===== config.mk =====
export PLATFORM = asap7
export DESIGN_NAME = serial_add_ctrl
export DESIGN_NICKNAME = d
export VERILOG_FILES = /design/src/rtl/serial_add_pkg.sv /design/src/rtl/serial_add_ctrl_ha_cell.sv /design/src/rtl/serial_add_ctrl.sv
export SDC_FILE = /design/constraint.sdc
export NUM_CORES = 1
export LEC_CHECK = 0
export BUFFER_PORTS_ARGS = -buffer_cell BUFx2_ASAP7_75t_R
export CAP_MARGIN = 20
export CELL_PAD_IN_SITES_DETAIL_PLACEMENT = 0
export CELL_PAD_IN_SITES_GLOBAL_PLACEMENT = 2
export CORE_MARGIN = 1
export CORE_UTILIZATION = 42
export CORNER = BC
export CTS_BUF_LIST = BUFx8_ASAP7_75t_R
export CTS_CLUSTER_SIZE = 25
export DETAILED_ROUTE_END_ITERATION = 8
export GPL_ROUTABILITY_DRIVEN = 1
export PLACE_DENSITY_LB_ADDON = 0.1
export SKIP_CTS_REPAIR_TIMING = 1
export SYNTH_ARGS = -nofsm -noshare
export SYNTH_HDL_FRONTEND = slang
export SYNTH_HIERARCHICAL = 1
export SYNTH_MINIMUM_KEEP_SIZE = 0
export SYNTH_SLANG_ARGS = --single-unit

===== constraint.sdc =====
# times in ps, capacitances in fF
create_clock -name clk -period 295 [get_ports clk]
set_clock_uncertainty 20 [all_clocks]
set_input_delay 59 -clock clk [delete_from_list [all_inputs] [get_ports clk]]
set_output_delay 59 -clock clk [all_outputs]
set_load 2 [all_outputs]

===== src/rtl/serial_add_pkg.sv =====
// Shared types and constants for the bit-serial adder sequencer.
package serial_add_pkg;

  // Sequencer states: waiting, shifting bits through the adder cell, result pulse.
  typedef enum logic [1:0] {
    IDLE = 2'd0,
    RUN  = 2'd1,
    DONE = 2'd2
  } state_t;

  localparam int DEFAULT_WIDTH = 8;

endpackage : serial_add_pkg


===== src/rtl/serial_add_ctrl_ha_cell.sv =====
// Half-adder cell; two of these form the 1-bit full-adder datapath.
module ha_cell (
  input  logic x,
  input  logic y,
  output logic s,
  output logic c
);

  // Sum and carry of two single bits.
  always_comb begin
    s = x ^ y;
    c = x & y;
  end

endmodule : ha_cell


===== src/rtl/serial_add_ctrl.sv =====
// Bit-serial adder sequencer: latches operands on start, feeds one bit per
// cycle (LSB first) through a shared full-adder cell and publishes the
// registered sum/carry-out when the last bit has been processed.
module serial_add_ctrl
  import serial_add_pkg::*;
#(
  parameter int WIDTH = DEFAULT_WIDTH
) (
  input  logic             clk,
  input  logic             rst,
  input  logic             start,
  input  logic [WIDTH-1:0] a,
  input  logic [WIDTH-1:0] b,
  output logic             busy,
  output logic             done,
  output logic [WIDTH-1:0] sum,
  output logic             cout
);

  localparam int CNT_W = (WIDTH > 1) ? $clog2(WIDTH) : 1;
  localparam logic [CNT_W-1:0] LAST_CNT = CNT_W'(WIDTH - 1);

  state_t           state_r;
  logic [WIDTH-1:0] a_sr_r;
  logic [WIDTH-1:0] b_sr_r;
  logic [WIDTH-1:0] res_sr_r;
  logic             carry_r;
  logic [CNT_W-1:0] cnt_r;
  logic             busy_r;
  logic             done_r;
  logic [WIDTH-1:0] sum_r;
  logic             cout_r;

  logic             s1_s;
  logic             c1_s;
  logic             bit_s;
  logic             c2_s;
  logic             carry_next_s;
  logic [WIDTH-1:0] res_next_s;

  // Full adder built from two half-adder cells on the current LSBs and carry.
  ha_cell u_ha_ab (
    .x (a_sr_r[0]),
    .y (b_sr_r[0]),
    .s (s1_s),
    .c (c1_s)
  );

  ha_cell u_ha_carry (
    .x (s1_s),
    .y (carry_r),
    .s (bit_s),
    .c (c2_s)
  );

  // Next carry and the result register with this cycle's bit entering at the MSB.
  always_comb begin
    carry_next_s = c1_s | c2_s;
    res_next_s   = {bit_s, res_sr_r[WIDTH-1:1]};
  end

  // Sequencer FSM with operand/result shift registers and registered outputs.
  always_ff @(posedge clk) begin
    if (rst) begin
      state_r  <= IDLE;
      a_sr_r   <= '0;
      b_sr_r   <= '0;
      res_sr_r <= '0;
      carry_r  <= 1'b0;
      cnt_r    <= '0;
      busy_r   <= 1'b0;
      done_r   <= 1'b0;
      sum_r    <= '0;
      cout_r   <= 1'b0;
    end else begin
      case (state_r)
        IDLE, DONE: begin
          done_r <= 1'b0;
          if (start) begin
            a_sr_r   <= a;
            b_sr_r   <= b;
            res_sr_r <= '0;
            carry_r  <= 1'b0;
            cnt_r    <= '0;
            busy_r   <= 1'b1;
            state_r  <= RUN;
          end else begin
            busy_r  <= 1'b0;
            state_r <= IDLE;
          end
        end
        RUN: begin
          res_sr_r <= res_next_s;
          a_sr_r   <= {1'b0, a_sr_r[WIDTH-1:1]};
          b_sr_r   <= {1'b0, b_sr_r[WIDTH-1:1]};
          carry_r  <= carry_next_s;
          cnt_r    <= cnt_r + CNT_W'(1);
          if (cnt_r == LAST_CNT) begin
            sum_r   <= res_next_s;
            cout_r  <= carry_next_s;
            busy_r  <= 1'b0;
            done_r  <= 1'b1;
            state_r <= DONE;
          end else begin
            busy_r  <= 1'b1;
            done_r  <= 1'b0;
            state_r <= RUN;
          end
        end
        default: begin
          busy_r  <= 1'b0;
          done_r  <= 1'b0;
          state_r <= IDLE;
        end
      endcase
    end
  end

  // Outputs come straight from flops.
  always_comb begin
    busy = busy_r;
    done = done_r;
    sum  = sum_r;
    cout = cout_r;
  end

endmodule : serial_add_ctrl

===== asap7_excerpts/config.mk =====
# Some lines of asap7/config.mk
# A value set with ?= is a default, which the design's own settings replace.
export DONT_USE_CELLS          = *x1p*_ASAP7* *xp*_ASAP7*
export DONT_USE_CELLS          += SDF* ICG*
export IO_PLACER_H             ?= M4
export IO_PLACER_V             ?= M5
export MIN_ROUTING_LAYER       ?= M2
export MIN_CLK_ROUTING_LAYER   ?= M4
export MAX_ROUTING_LAYER       ?= M7

===== asap7_excerpts/tech.lef =====
# Some lines of asap7/lef/asap7_tech_1x_201209.lef
LAYER M1
  TYPE ROUTING ;
  DIRECTION VERTICAL ;
  PITCH 0.036 ;
  WIDTH 0.018 ;
END M1
LAYER M2
  TYPE ROUTING ;
  DIRECTION HORIZONTAL ;
  WIDTH 0.018 ;
  PITCH 0.045 0.036 ;
END M2
LAYER M3
  TYPE ROUTING ;
  DIRECTION VERTICAL ;
  PITCH 0.036 ;
  WIDTH 0.018 ;
END M3
LAYER M4
  TYPE ROUTING ;
  DIRECTION HORIZONTAL ;
  PITCH 0.048 ;
  WIDTH 0.024 ;
END M4
LAYER M5
  TYPE ROUTING ;
  DIRECTION VERTICAL ;
  PITCH 0.048 ;
  WIDTH 0.024 ;
END M5
LAYER M6
  TYPE ROUTING ;
  DIRECTION HORIZONTAL ;
  PITCH 0.064 ;
  WIDTH 0.032 ;
END M6
LAYER M7
  TYPE ROUTING ;
  DIRECTION VERTICAL ;
  PITCH 0.064 ;
  WIDTH 0.032 ;
  TYPE ROUTING ;
  DIRECTION VERTICAL ;
END M7
# Some lines of asap7/lef/asap7sc7p5t_28_R_1x_220121a.lef
SITE asap7sc7p5t
  CLASS CORE ;
  SIZE 0.054 BY 0.270 ;
END asap7sc7p5t

===== asap7_excerpts/setRC.tcl =====
# Some lines of asap7/setRC.tcl
# kohm/um and fF/um, for estimates until the routed wires are extracted.
set_layer_rc -layer M2 -resistance 4.62311E-02 -capacitance 1.84542E-01
set_layer_rc -layer M3 -resistance 3.63251E-02 -capacitance 1.53955E-01
set_layer_rc -layer M4 -resistance 2.03083E-02 -capacitance 1.89434E-01
set_layer_rc -layer M5 -resistance 1.93005E-02 -capacitance 1.71593E-01
set_layer_rc -layer M6 -resistance 1.18619E-02 -capacitance 1.76146E-01
set_layer_rc -layer M7 -resistance 1.25311E-02 -capacitance 1.47030E-01
set_wire_rc -signal -resistance 3.23151E-02 -capacitance 1.73323E-01
set_wire_rc -clock -resistance 5.13971E-02 -capacitance 1.44549E-01

===== asap7_excerpts/cells.lib =====
/* Excerpt of the cell library that the flow read, with its values unchanged. It holds, for a
   selection of cell families, the type with the most instances after synthesis of the first run.
   Some cells of the worst setup path after layout of the first run are included. Some of that
   path's arcs have their delay table, in full. All files have the units and conditions of the
   first. Other cells, attributes and tables are omitted. */
/* asap7/lib/NLDM/asap7sc7p5t_INVBUF_RVT_FF_nldm_220122.lib.gz */
library (asap7sc7p5t_INVBUF_RVT_FF_nldm_211120) {
  delay_model : table_lookup;
  capacitive_load_unit (1,ff);
  leakage_power_unit : "1pW";
  time_unit : "1ps";
  voltage_unit : "1V";
  input_threshold_pct_fall : 50;
  input_threshold_pct_rise : 50;
  nom_temperature : 0;
  nom_voltage : 0.77;
  output_threshold_pct_fall : 50;
  output_threshold_pct_rise : 50;
  slew_lower_threshold_pct_fall : 10;
  slew_lower_threshold_pct_rise : 10;
  slew_upper_threshold_pct_fall : 90;
  slew_upper_threshold_pct_rise : 90;
  operating_conditions (PVT_0P77V_0C) {
    process : 1;
    temperature : 0;
    voltage : 0.77;
  }
  lu_table_template (delay_template_7x7_x1) {
    variable_1 : input_net_transition;
    variable_2 : total_output_net_capacitance;
  }
  cell (BUFx2_ASAP7_75t_R) {
    area : 0.0729;
    pin (Y) {
      direction : output;
      function : "A";
      timing () {
        related_pin : "A";
        timing_sense : positive_unate;
        timing_type : combinational;
        cell_rise (delay_template_7x7_x1) {
          index_1 ("5, 10, 20, 40, 80, 160, 320");
          index_2 ("1.44, 2.88, 5.76, 11.52, 23.04, 46.08, 92.16");
          values ( \
            "12.833, 15.1458, 19.2469, 27.0069, 42.2618, 72.6543, 133.354", \
            "14.375, 16.6819, 20.7855, 28.5441, 43.7948, 74.1835, 134.892", \
            "17.1077, 19.4002, 23.4934, 31.2509, 46.5124, 76.8973, 137.61", \
            "20.8177, 23.184, 27.2907, 35.1222, 50.3904, 80.7705, 141.482", \
            "25.6039, 28.1015, 32.3042, 40.0777, 55.4388, 85.8452, 146.558", \
            "31.6728, 34.398, 38.8072, 46.5747, 61.8341, 92.0182, 152.527", \
            "38.4882, 41.6179, 46.4592, 54.3858, 69.8277, 100.137, 160.306" \
          );
        }
      }
    }
    pin (A) {
      direction : input;
      capacitance : 0.577042;
    }
  }
  cell (INVx1_ASAP7_75t_R) {
    area : 0.04374;
    leakage_power () {
      value : 32.6162;
    }
    pin (Y) {
      direction : output;
      function : "!A";
    }
    pin (A) {
      direction : input;
      capacitance : 0.683716;
    }
  }
}
/* asap7/lib/NLDM/asap7sc7p5t_OA_RVT_FF_nldm_211120.lib.gz */
library (asap7sc7p5t_OA_RVT_FF_nldm_211120) {
  cell (OA211x2_ASAP7_75t_R) {
    area : 0.11664;
    leakage_power () {
      value : 109.87;
    }
    pin (Y) {
      direction : output;
      function : "(A1 * B * C) + (A2 * B * C)";
    }
    pin (A1) {
      direction : input;
      capacitance : 0.541166;
    }
    pin (A2) {
      direction : input;
      capacitance : 0.570419;
    }
    pin (B) {
      direction : input;
      capacitance : 0.437017;
    }
    pin (C) {
      direction : input;
      capacitance : 0.447261;
    }
  }
}
/* asap7/lib/NLDM/asap7sc7p5t_SEQ_RVT_FF_nldm_220123.lib */
library (asap7sc7p5t_SEQ_RVT_FF_nldm_220123) {
  lu_table_template (delay_template_7x7) {
    variable_1 : input_net_transition;
    variable_2 : total_output_net_capacitance;
  }
  cell (DFFHQNx1_ASAP7_75t_R) {
    area : 0.2916;
    leakage_power () {
      value : 150.698;
    }
    pin (QN) {
      direction : output;
      function : "IQN";
      timing () {
        related_pin : "CLK";
        timing_sense : non_unate;
        timing_type : rising_edge;
        cell_fall (delay_template_7x7) {
          index_1 ("5, 10, 20, 40, 80, 160, 320");
          index_2 ("0.72, 1.44, 2.88, 5.76, 11.52, 23.04, 46.08");
          values ( \
            "32.221, 35.789, 41.5655, 50.4255, 65.2031, 92.4605, 145.878", \
            "33.746, 37.3171, 43.095, 51.954, 66.7169, 93.9906, 147.409", \
            "36.461, 40.0331, 45.8049, 54.6668, 69.46, 96.7046, 150.123", \
            "40.3932, 43.9543, 49.7248, 58.5865, 73.3693, 100.627, 154.045", \
            "45.564, 49.1282, 54.8955, 63.7651, 78.5317, 105.809, 159.231", \
            "52.3004, 55.8437, 61.6145, 70.4879, 85.2735, 112.537, 165.966", \
            "60.604, 64.1543, 69.9242, 78.7897, 93.5819, 120.861, 174.31" \
          );
        }
      }
    }
    pin (CLK) {
      direction : input;
      capacitance : 0.52201;
    }
    pin (D) {
      direction : input;
      capacitance : 0.62135;
    }
    ff (IQN,IQNN) {
      clocked_on : "CLK";
      next_state : "!D";
    }
  }
}

## Yosys cells after proc, flatten, opt, wreduce, memory -nomap -nowiden

Cells that the tools add are included.

- Add/subtract/negate cells: 1
- Eq/ne operators: 4
- Multiplexer cells: 17
- Bitwise gates (word level): 6
- Reductions and logical operators: 6

Operators with widths:

| kind | count |
|---|---|
| case mux 8 bit (2 select lines) | 3 |
| two-way mux 8 bit | 3 |
| case mux 3 bit (2 select lines) | 1 |
| two-way mux 1 bit | 5 |
| case mux 1 bit (2 select lines) | 2 |
| case mux 2 bit (2 select lines) | 1 |
| AND reduction 2 bit | 2 |
| OR reduction 2 bit | 2 |
| adder 3 x 1 -> 3 bit, second input constant | 1 |
| == test 3 bit, second input constant | 1 |
| two-way mux 3 bit | 1 |
| bitwise AND 1 bit | 2 |
| == test 2 x 1 -> 1 bit, second input constant | 1 |
| == test 2 bit, second input constant | 1 |
| zero test 2 bit | 1 |
| two-way mux 2 bit | 1 |
| != test 2 bit, second input constant | 1 |
| nonzero test 2 bit | 1 |
| XOR 1 bit | 2 |
| inverter 1 bit | 1 |
| bitwise OR 1 bit | 1 |

- Register bits after elaboration: 41
- Output and inout bits: 11
- Logic and storage cells: 44

## Depth between registers and ports, before layout

Gate-level depths: netlist of the first run.

- Depth in word-level cells: 4
- Mapped depth: 6

## Modules after synthesis

Netlist of the first run, hierarchy kept.

By module, submodules not included:

| module | instances | cells each | area an instance (um^2) | sequential area each (um^2) |
|---|---|---|---|---|
| serial_add_ctrl | 1 | 206 | 27.308 | 11.372 |
| ha_cell | 2 | 2 | 0.262 | 0.000 |

## Least setup slack after synthesis of the first run

No wires, ideal clock.

- Path kind: register to output
- From: reg, netlist name state_r[0]
- To: out busy
- Arrival: 98.1 ps
- Required time: 216.0 ps
- Slack: 117.9 ps
- Stages on the path, launching flop included: 4
- Path buffers: 2
- Cells stage by stage: DFFHQNx1 INVx2 BUFx3 BUFx6f

RTL lines:

| element | line | RTL |
|---|---|---|
| end, declared | serial_add_ctrl.sv:14 | `output logic busy,` |

## Use of the excerpt's cells after synthesis of the first run

Instances and area:

| cell type | count | area (um^2) |
|---|---|---|
| DFFHQNx1 | 39 | 11.372 |
| INVx1 | 37 | 1.618 |
| OA211x2 | 26 | 3.033 |
| BUFx2 | 11 | 0.802 |
| types not in the excerpt (22) | 97 | 11.008 |
| all cells | 210 | 27.833 |

## Slew, load and delay along the final worst setup path of the first run

Loads are pin plus wire capacitance. Wire resistance can move a delay away from a plain table lookup.

- Path kind: register to output
- Launch clock arrival: 35.7 ps

Arc by arc:

| cell type | pins | transitions | input wire delay (ps) | slew at the input (ps) | load capacitance (fF) | arc delay (ps) | output arrival (ps) |
|---|---|---|---|---|---|---|---|
| DFFHQNx1 | CLK -> QN | rise -> fall | 0.0 | 11.7 | 2.08 | 40.3 | 76.1 |
| INVx2 | A -> Y | fall -> rise | 0.1 | 21.1 | 22.74 | 36.5 | 112.7 |
| BUFx2 | A -> Y | rise -> rise | 5.5 | 76.1 | 2.14 | 26.3 | 144.5 |

- Arrival: 144.7 ps
- Required time: 216.0 ps
- Slack: 71.3 ps

==> results of run 1 <==
## metrics by stage
step / hold WS, ps / instance area (um^2) / total power [W]
6_report: 21.54 / 31.10 / 0.0004120
5_1_grt: 23.05 / 31.10 / 0.0004224
4_1_cts: 21.54 / 31.10 / 0.0004144
3_5_place_dp: 20.69 / 30.08 / 0.0002702
3_3_place_gp: 20.68 / 30.08 / 0.0002694
2_1_floorplan: 18.94 / 27.83 / 0.0002659
## path summary, 6_finish.rpt
kind                                  from        to  slack, ps  cells after the start
worst min register to register      sum[0]    sum[0]         22                      1
worst max-delay path            state_r[0]      busy         71                      2
worst min-delay path                sum[0]    sum[0]         22                      1
worst max register to register  state_r[0]  cnt_r[1]         95                      4
## layout by cell type, fill, tap and decap left out, types with 3 or more instances in the layout
cell	netlist	routed
OA211x2	26	26
BUFx8	0	5
NOR2x1	8	8
AO32x1	14	14
AND3x1	11	11
INVx2	2	3
OA21x2	26	26
AO22x2	8	8
AND4x1	3	3
BUFx2	11	29
DFFHQNx1	39	39
AND2x2	3	3
INVx1	37	39
## layer usage
layer  vias to the layer above  part of all wire [%]  wire, um  global-route usage [%]
M7                           -                     0         0                       0
M6                           0                     0         0                       0
M5                           0                   4.3        22                   2.367
M4                          22                   9.7        50                   2.433
M3                         135                    46       236                   11.70
M2                        1068                    40       206                   15.10
M1                         777                     -         -                       -
## layout make-up
| cell class | count | share of cell area (%) |
|---|---|---|
| timing repair buffer | 31 | 7.361 |
| tap | 58 | 5.438 |
| clock buffer | 5 | 2.813 |
| clock inverter | 3 | 0.4688 |
| inverter | 40 | 5.907 |
| sequential | 39 | 36.57 |
| multi-input combinational | 112 | 41.44 |
## sequential cells by signal, indices dropped and copies added, names as in the netlist
name / cells
cnt_r: 3
b_sr_r: 8
done: 1
a_sr_r: 8
sum: 8
cout: 1
state_r: 2
res_sr_r: 7
carry_r: 1
## cells by family (layout without fill, tap and decap cells)
kind of cell    after synthesis  count (layout)
simple gates                 32              32
xor+xnor                      2               2
flops                        39              39
buf+inv                      59              79
compound gates               78              78
## power groups by stage
stage	registers [W]	clock network, W	logic, W
global route	0.000213	0.000155	0.0000545
detailed placement	0.000218	0	0.0000517
finish	0.000212	0.000148	0.0000518
global placement	0.000218	0	0.0000510
CTS	0.000213	0.000150	0.0000519
floorplan	0.000219	0	0.0000471
==> metrics.txt, run 1 <==
CP required 216 ps; Post-route DRC 0; synth top area cells DFFHQNx1, OA211x2, OA21x2; Clk pwr share 35.9%; post-DP HPWL 331.6 um; Clk pin slew, worst setup/hold paths 12 ps; Final #Nets 248; XOR/XNOR Fraction of Synth Area 1.257%; # diodes 0; Die Y 10.14 um; status completed; most common cell in the synthesized netlist DFFHQNx1; share of cells above drive strength 1 47.39%; CP Capture Type output port; final worst-path cycle share 75.83%; Post-Syn Nets 229; area leader, netlist DFFHQNx1; number of global-route vias before repair 1878; Setup CP Type flop to output port; maxcap violations 0; Pint 0.0003131 W; predominant post-synthesis flop cell DFFHQNx1; slowest stage delay, CP 40 ps; initial core utilization 43.88%; transition time of the tightest slew-check pin 76.10 ps; multi-input logic area 12.89 um^2; part of the power in registers 51.6%; Adder-Cell Fraction of Synth Area 0%; slowest CP cell DFFHQNx1; list of most frequent post-synthesis cells DFFHQNx1, INVx1, OA211x2, OA21x2, AO32x1; Distinct cells, synth 26; Max FO, Critical Path 30; CTS Buf Count 5; H-tree levels 2; Startpoint Class flop; Chip Width 10.14 um; synthesized instance count 210; Final Core Density 49.03%; gpl congestion 0.4927; Rel. slew slack 76.22%; CTS Root Cell BUFx8; crit-path leading delay family buffers and inverters; arrival time of the worst setup path 145 ps; Switching Fraction 24.00%; Die ar. 102.8 um^2; Reg area 11.37 um^2; setup slack after placement 77.75 ps; Crit path buffers/inverters 2; syn_area_per_cell 0.1325 um^2; FP Rows 29; post-route ant nets 0; largest net degree at the start of global routing 33; Final min period 223.7 ps; worst setup margin 71.31 ps; P per Cell Area 13250 nW/um^2; Max Slew Vio Count 0; starting DRC count in detailed routing 60; Worst-Skew Late Latency 36 ps; synth-to-layout area growth 11.73%; Max Fclk 4470 MHz; final setup fails 0; routed vias 2002; Simple-Gate Fraction of Synth Area 11.68%; Logic pwr share 12.6%; post-synthesis compound-gate area fraction 33.37%; CP Cell Sequence INVx2, BUFx2; drt wl/cell 1.788 um; total track usage 6.447%; via/cell ratio 6.951; Yosys warnings 34; Core ar. 63.42 um^2; setup TNS 0 ps; post-route insts no fill 288; RSZ-0062 raised after global routing false; # port buffers 29; switching power 0.00009886 W; Fillers 335; peak supply drop 3.225 mV; Synth Register Bits 39; Tightest Hold Check Type flop to flop; # IOs 30; Synth Cell Area 27.83 um^2; Seq/Total Area, Yosys 40.86%; leakage power 19.25 nW; drt first pass iters 4; final hold vios 0; final WL 515 um; Yosys top cell area share 40.86%; CTS Sinks 39; clk buf depth 2; global route overflow 0; CTS tree done; largest family of logic cells by synthesized area compound AO/OA/AOI/OAI gates; Post-synth ARST share 0%; placed cells 280; global-route wire length before repair 847 um
Power figures use the tool's default switching activity.
==> run 2: changes to the inputs <==
--- a/config.mk
+++ b/config.mk
@@ -5,12 +5,13 @@
 export SDC_FILE = /design/constraint.sdc
 export NUM_CORES = 1
 export LEC_CHECK = 0
+export ABC_AREA = 1
 export BUFFER_PORTS_ARGS = -buffer_cell BUFx2_ASAP7_75t_R
 export CAP_MARGIN = 20
 export CELL_PAD_IN_SITES_DETAIL_PLACEMENT = 0
 export CELL_PAD_IN_SITES_GLOBAL_PLACEMENT = 2
 export CORE_MARGIN = 1
-export CORE_UTILIZATION = 42
+export CORE_UTILIZATION = 35
 export CORNER = BC
 export CTS_BUF_LIST = BUFx8_ASAP7_75t_R
 export CTS_CLUSTER_SIZE = 25
==> constraint.sdc (replaced) <==
# times in ps, capacitances in fF
create_clock -name clk -period 205 [get_ports clk]
set_clock_uncertainty 20 [all_clocks]
set_input_delay 41 -clock clk [delete_from_list [all_inputs] [get_ports clk]]
set_output_delay 41 -clock clk [all_outputs]
set_load 2 [all_outputs]
==> metrics.txt, run 2 <==
status complete, but fails checks (was completed); failing checks hold timing; # IOs 30 (unchanged); Max Fclk 5909 MHz; Yosys top cell area share 39.84% (was 40.86%); final worst-path cycle share 82.56%; gpl congestion 0.5121 (was 0.4927); Hold Crit Start b[2] (was sum[0]); Startpoint Class flop (unchanged); Final Core Density 42.75% (was 49.03%); Die ar. 121.7 um^2 (was 102.8 um^2); final setup fails 0 (unchanged); Hold Crit Depth 3 (was 1); drt first pass iters 2 (was 4); R2R Setup Slk 36 ps (was 95 ps); largest net degree at the start of global routing 21 (was 33); syn_area_per_cell 0.1316 um^2 (was 0.1325 um^2); CTS Sinks 39 (unchanged); Crit Reg-Reg Startpoint cnt_r[0] (was state_r[0]); CTS tree done (unchanged); CP Capture Type output port (unchanged); CTS Buf Count 5 (unchanged); Clk pin slew, worst setup/hold paths 12 ps (about the same); peak supply drop 4.364 mV (was 3.225 mV); total power 0.0006193 W (was 0.0004120 W); synthesized instance count 217 (was 210); maxcap violations 0 (unchanged); Post-Syn Nets 236 (was 229); Rel. slew slack 80.06% (was 76.22%); transition time of the tightest slew-check pin 63.80 ps (was 76.10 ps); synth top area cells DFFHQNx1, AOI21x1, NAND2x1 (was DFFHQNx1, OA211x2, OA21x2); reg2reg path depth 4 (unchanged); clk buf depth 2 (unchanged); RSZ-0062 raised after global routing false (unchanged); predominant post-synthesis flop cell DFFHQNx1 (unchanged); Chip Width 11.03 um (was 10.14 um); CP required 144 ps (was 216 ps); area leader, netlist DFFHQNx1 (unchanged); P per Cell Area 18140 nW/um^2 (was 13250 nW/um^2); most common cell in the synthesized netlist INVx1 (was DFFHQNx1); Max Slew Vio Count 0 (unchanged); Post-synth ARST share 0% (unchanged); CP Cell Sequence INVx1, BUFx2 (was INVx2, BUFx2); # diodes 0 (unchanged); CTS Root Cell BUFx8 (unchanged); slowest CP cell DFFHQNx1 (unchanged); final hold vios 1 (was 0); Core ar. 79.87 um^2 (was 63.42 um^2); crit-path leading delay family flip-flops (was buffers and inverters); via/cell ratio 5.433 (was 6.951); # port buffers 29 (unchanged); Worst-Skew Late Latency 36 ps (about the same); R2R Path End cout (was cnt_r[1]); setup TNS 0 ps (unchanged); post-route insts no fill 326 (was 288); Fin Hold WS -0.5672 ps (was 21.54 ps); Crit path buffers/inverters 2 (unchanged); Yosys warnings 34 (unchanged); starting DRC count in detailed routing 24 (was 60); most frequent cells in the layout INVx1, BUFx2, DFFHQNx1, AOI21x1, NAND2x1 (was INVx1, DFFHQNx1, BUFx2, OA211x2, OA21x2); total track usage 4.977% (was 6.447%); Setup CP Type flop to output port (unchanged); H-tree levels 2 (unchanged); number of global-route vias before repair 1707 (was 1878); list of most frequent post-synthesis cells INVx1, DFFHQNx1, AOI21x1 (was DFFHQNx1, INVx1, OA211x2, OA21x2, AO32x1); drt wl/cell 1.420 um (was 1.788 um); Max FO, Critical Path 3 (was 30); initial core utilization 35.74% (was 43.88%); Tightest Hold Check Type primary input to flop (was flop to flop); routed vias 1771 (was 2002); Synth Cell Area 28.55 um^2 (was 27.83 um^2); slowest stage delay, CP 47 ps (was 40 ps); share of cells above drive strength 1 25.00% (was 47.39%); leakage power 19.83 nW (was 19.25 nW); synth-to-layout area growth 19.61% (was 11.73%); FP Rows 33 (was 29); Seq/Total Area, Yosys 39.84% (was 40.86%); Distinct cells, synth 21 (was 26); arrival time of the worst setup path 108 ps (was 145 ps); Die Y 11.03 um (was 10.14 um); post-DP HPWL 331.7 um (was 331.6 um); global-route wire length before repair 778 um (was 847 um); Final min period 169.2 ps; post-route ant nets 0 (unchanged); WHS Endpoint b_sr_r[2] (was sum[0]); Final #Nets 280 (was 248); global route overflow 0 (unchanged); Synth Register Bits 39 (unchanged); placed cells 307 (was 280); Post-route DRC 0 (unchanged); final WL 463 um (was 515 um)
[run 2: changes by cell type after synthesis, moves of 6 or more]
cell     before  now
AO32x1       14    0
NAND2x1       0   36
AOI21x1       0   37
OAI21x1       0   10
AO22x2        8    0
NAND3x1       0    9
AND3x1       11    2
OA21x2       26    2
NOR2x1        8    2
AOI22x1       0   14
OA211x2      26    0
[run 2: layout make-up]
type | instances | area (um^2)
well taps | 66 | 1.925
flip-flops and latches | 39 | 11.37
clock buffers | 5 | 0.8748
multi-input cells | 123 | 14.11
inverters | 41 | 1.793
repair buffers | 51 | 4.024
fillers | 438 | 45.72
clock inverters | 1 | 0.04374
[run 2: cell families after synthesis]
| group | count (synthesis) | synth area share, % |
|---|---|---|
| compound gates | 64 | 27.37 |
| flops | 39 | 39.84 |
| simple gates | 57 | 20.84 |
| xor+xnor | 2 | 1.226 |
| buf+inv | 55 | 10.73 |
[run 2: worst max-delay path by stage]
stage / start / endpoint / slack, ps / cells after the start
2_1_floorplan: state_r[0] / cnt_r[2] / 33 / 6
3_3_place_gp: cnt_r[0] / cout / 37 / 4
3_5_place_dp: cnt_r[0] / cout / 34 / 4
4_1_cts: state_r[0] / busy / 35 / 2
5_1_grt: state_r[0] / busy / 31 / 2
6_report: state_r[0] / busy / 36 / 2
[run 2: stage by stage]
step	instance area (um^2)	setup slack (ps)	hold WS [ps]
2_1_floorplan	28.55	32.96	24.73
3_3_place_gp	32.28	36.98	23.56
3_5_place_dp	32.28	34.19	23.64
4_1_cts	33.20	34.80	-1.180
5_1_grt	34.15	31.35	0.2894
6_report	34.15	35.76	-0.5672
[run 2: worst register-to-register path: stages (launching register included)]
cell and delay, ps:
DFFHQNx1 53, NOR3x1 34, BUFx3 29, NAND3x1 12, AOI21x1 10
[run 2: power breakdown]
| group | leakage, nW | internal (W) | switching (W) | total (W) |
|---|---|---|---|---|
| registers | 6.39 | 0.000301 | 0.00000509 | 0.000306 |
| clock network | 0.777 | 0.000112 | 0.0000946 | 0.000206 |
| logic | 12.7 | 0.0000391 | 0.0000673 | 0.000106 |
[run 2: layer usage]
metal | track usage [%] | vias to the layer above | routed length (um)
M7 | 0 | - | 0
M6 | 0 | 0 | 0
M5 | 1.706 | 0 | 12
M4 | 2.332 | 17 | 28
M3 | 9.345 | 45 | 226
M2 | 11.03 | 941 | 196
M1 | - | 768 | -
==> run 3: changes to the inputs <==
==> constraint.sdc (replaced) <==
# times in ps, capacitances in fF
create_clock -name clk -period 155 [get_ports clk]
set_clock_uncertainty 20 [all_clocks]
set_input_delay 31 -clock clk [delete_from_list [all_inputs] [get_ports clk]]
set_output_delay 31 -clock clk [all_outputs]
set_load 2 [all_outputs]
==> metrics.txt, run 3 (same netlist as run 2, synthesis figures left out) <==
Die ar. 121.7 um^2 (unchanged); commonest non-fill, non-tap cell in the layout BUFx2; Clk pin slew, worst setup/hold paths 13 ps (was 12 ps); CTS Sinks 39 (unchanged); R2R Setup Slk -2 ps (was 36 ps); number of global-route vias before repair 1730 (was 1707); Hold Crit Start a[2] (was b[2]); gr busiest metal M2 (unchanged); reg2reg path depth 5 (was 4); most frequent cells in the layout BUFx2, INVx1, DFFHQNx1, AOI21x1, NAND2x1 (was INVx1, BUFx2, DFFHQNx1, AOI21x1, NAND2x1); share of cells above drive strength 1 36.88% (was 25.00%); routed vias 1825 (was 1771); Max Slew Vio Count 0 (unchanged); CTS Buf Count 5 (unchanged); Final min period 159.1 ps; leakage power 23.91 nW (was 19.83 nW); # diodes 0 (unchanged); Startpoint Class flop (unchanged); R2R Path End res_sr_r[7] (was cout); initial core utilization 35.74% (unchanged); via/cell ratio 5.244 (was 5.433); Setup CP Type flop to output port (unchanged); final hold vios 0 (was 1); total power 0.0009275 W (was 0.0006193 W); global route overflow 0 (unchanged); setup slack after placement -2.224 ps (was 34.19 ps); final WL 483 um (was 463 um); M4 GRT Util 2.661% (was 2.332%); Die Y 11.03 um (unchanged); CTS Root Cell BUFx8 (unchanged); drt wl/cell 1.388 um (was 1.420 um); FP Rows 33 (unchanged); largest net degree at the start of global routing 23 (was 21); RSZ-0062 raised after global routing true (was false); Fillers 446 (was 438); CP Capture Type output port (unchanged); peak supply drop 6.288 mV (was 4.364 mV); Core ar. 79.87 um^2 (unchanged); synth-to-layout area growth 32.84% (was 19.61%); maxcap violations 0 (unchanged); failing checks setup timing (was hold timing); placed cells 318 (was 307); Tightest Hold Check Type primary input to flop (unchanged); # IOs 30 (unchanged); Rel. slew slack 85.59% (was 80.06%); arrival time of the worst setup path 108 ps (about the same); CP required 104 ps (was 144 ps); global-route wire length before repair 790 um (was 778 um); post-DP HPWL 346.1 um (was 331.7 um); Post-route DRC 0 (unchanged); Chip Width 11.03 um (unchanged); H-tree levels 2 (unchanged); WHS Endpoint a_sr_r[2] (was b_sr_r[2]); transition time of the tightest slew-check pin 46.10 ps (was 63.80 ps); final worst-path cycle share 102.7%; Final #Nets 300 (was 280); Crit Reg-Reg Startpoint state_r[0] (was cnt_r[0]); Max FO, Critical Path 3 (unchanged); # port buffers 29 (unchanged); Hold Crit Depth 4 (was 3); GRT M3 Usage 9.777% (was 9.345%); gpl congestion 0.5096 (was 0.5121); post-route ant nets 0 (unchanged); drt first pass iters 2 (unchanged); post-route insts no fill 348 (was 326); status complete, but fails checks (unchanged); final setup fails 17 (was 0); Worst-Skew Late Latency 37 ps (was 36 ps); starting DRC count in detailed routing 33 (was 24); clk buf depth 2 (unchanged); worst setup margin -4.115 ps (was 35.76 ps); P per Cell Area 24460 nW/um^2 (was 18140 nW/um^2); M2 Resource Use GR 10.70% (was 11.03%); Max Fclk 6285 MHz; CTS tree done (unchanged); total track usage 5.046% (was 4.977%)
==> run 3: through the flow <==
step / setup TNS (ps) / instance area [um^2] / util (%) / hold WS [ps]
2_1_floorplan: -390.9 / 28.69 / - / 14.73
3_3_place_gp: -7.854 / 33.71 / 42.21 / 23.13
3_5_place_dp: -31.85 / 33.71 / 42.21 / 23.45
4_1_cts: -10.05 / 34.98 / 43.79 / -11.73
5_1_grt: -115.0 / 37.92 / 47.48 / 0.4437
6_report: -21.19 / 37.92 / 47.48 / 0.2393
==> run 3: per-layer routing <==
layer | vias up | routed length [um]
M1 | 809 | -
M2 | 949 | 200
M3 | 53 | 241
M4 | 14 | 28
M5 | 0 | 12
M6 | 0 | 0
M7 | - | 0
==> run 3: critical path: stages, from the launching register on <==
cell	delay [ps]
DFFHQNx1	47
INVx1	11
BUFx3	15
==> run 3: cell type report <==
cell class	count	area, um^2	area share [%]
timing repair buffer	71	6.517	17.19
multi-input combinational	123	15.00	39.56
tap	66	1.925	5.075
sequential	39	11.37	29.99
inverter	41	1.837	4.844
clock buffer	7	1.225	3.230
clock inverter	1	0.04374	0.1153
==> run 3: where the power goes <==
part	internal [W]	switching, W	leakage, nW
registers	0.000398	0.00000558	6.39
logic	0.0000788	0.000106	16.4
clock network	0.000205	0.000134	1.08
total	0.000682	0.000245	23.9
==> run 3: how the worst max path moves through the flow <==
stage               startpoint        end  cells after the start
floorplan           state_r[0]   cnt_r[2]                      6
global placement     b_sr_r[0]       cout                      6
detailed placement  state_r[0]  a_sr_r[2]                      4
CTS                 state_r[0]       busy                      2
global route        state_r[0]       busy                      2
finish              state_r[0]       busy                      2
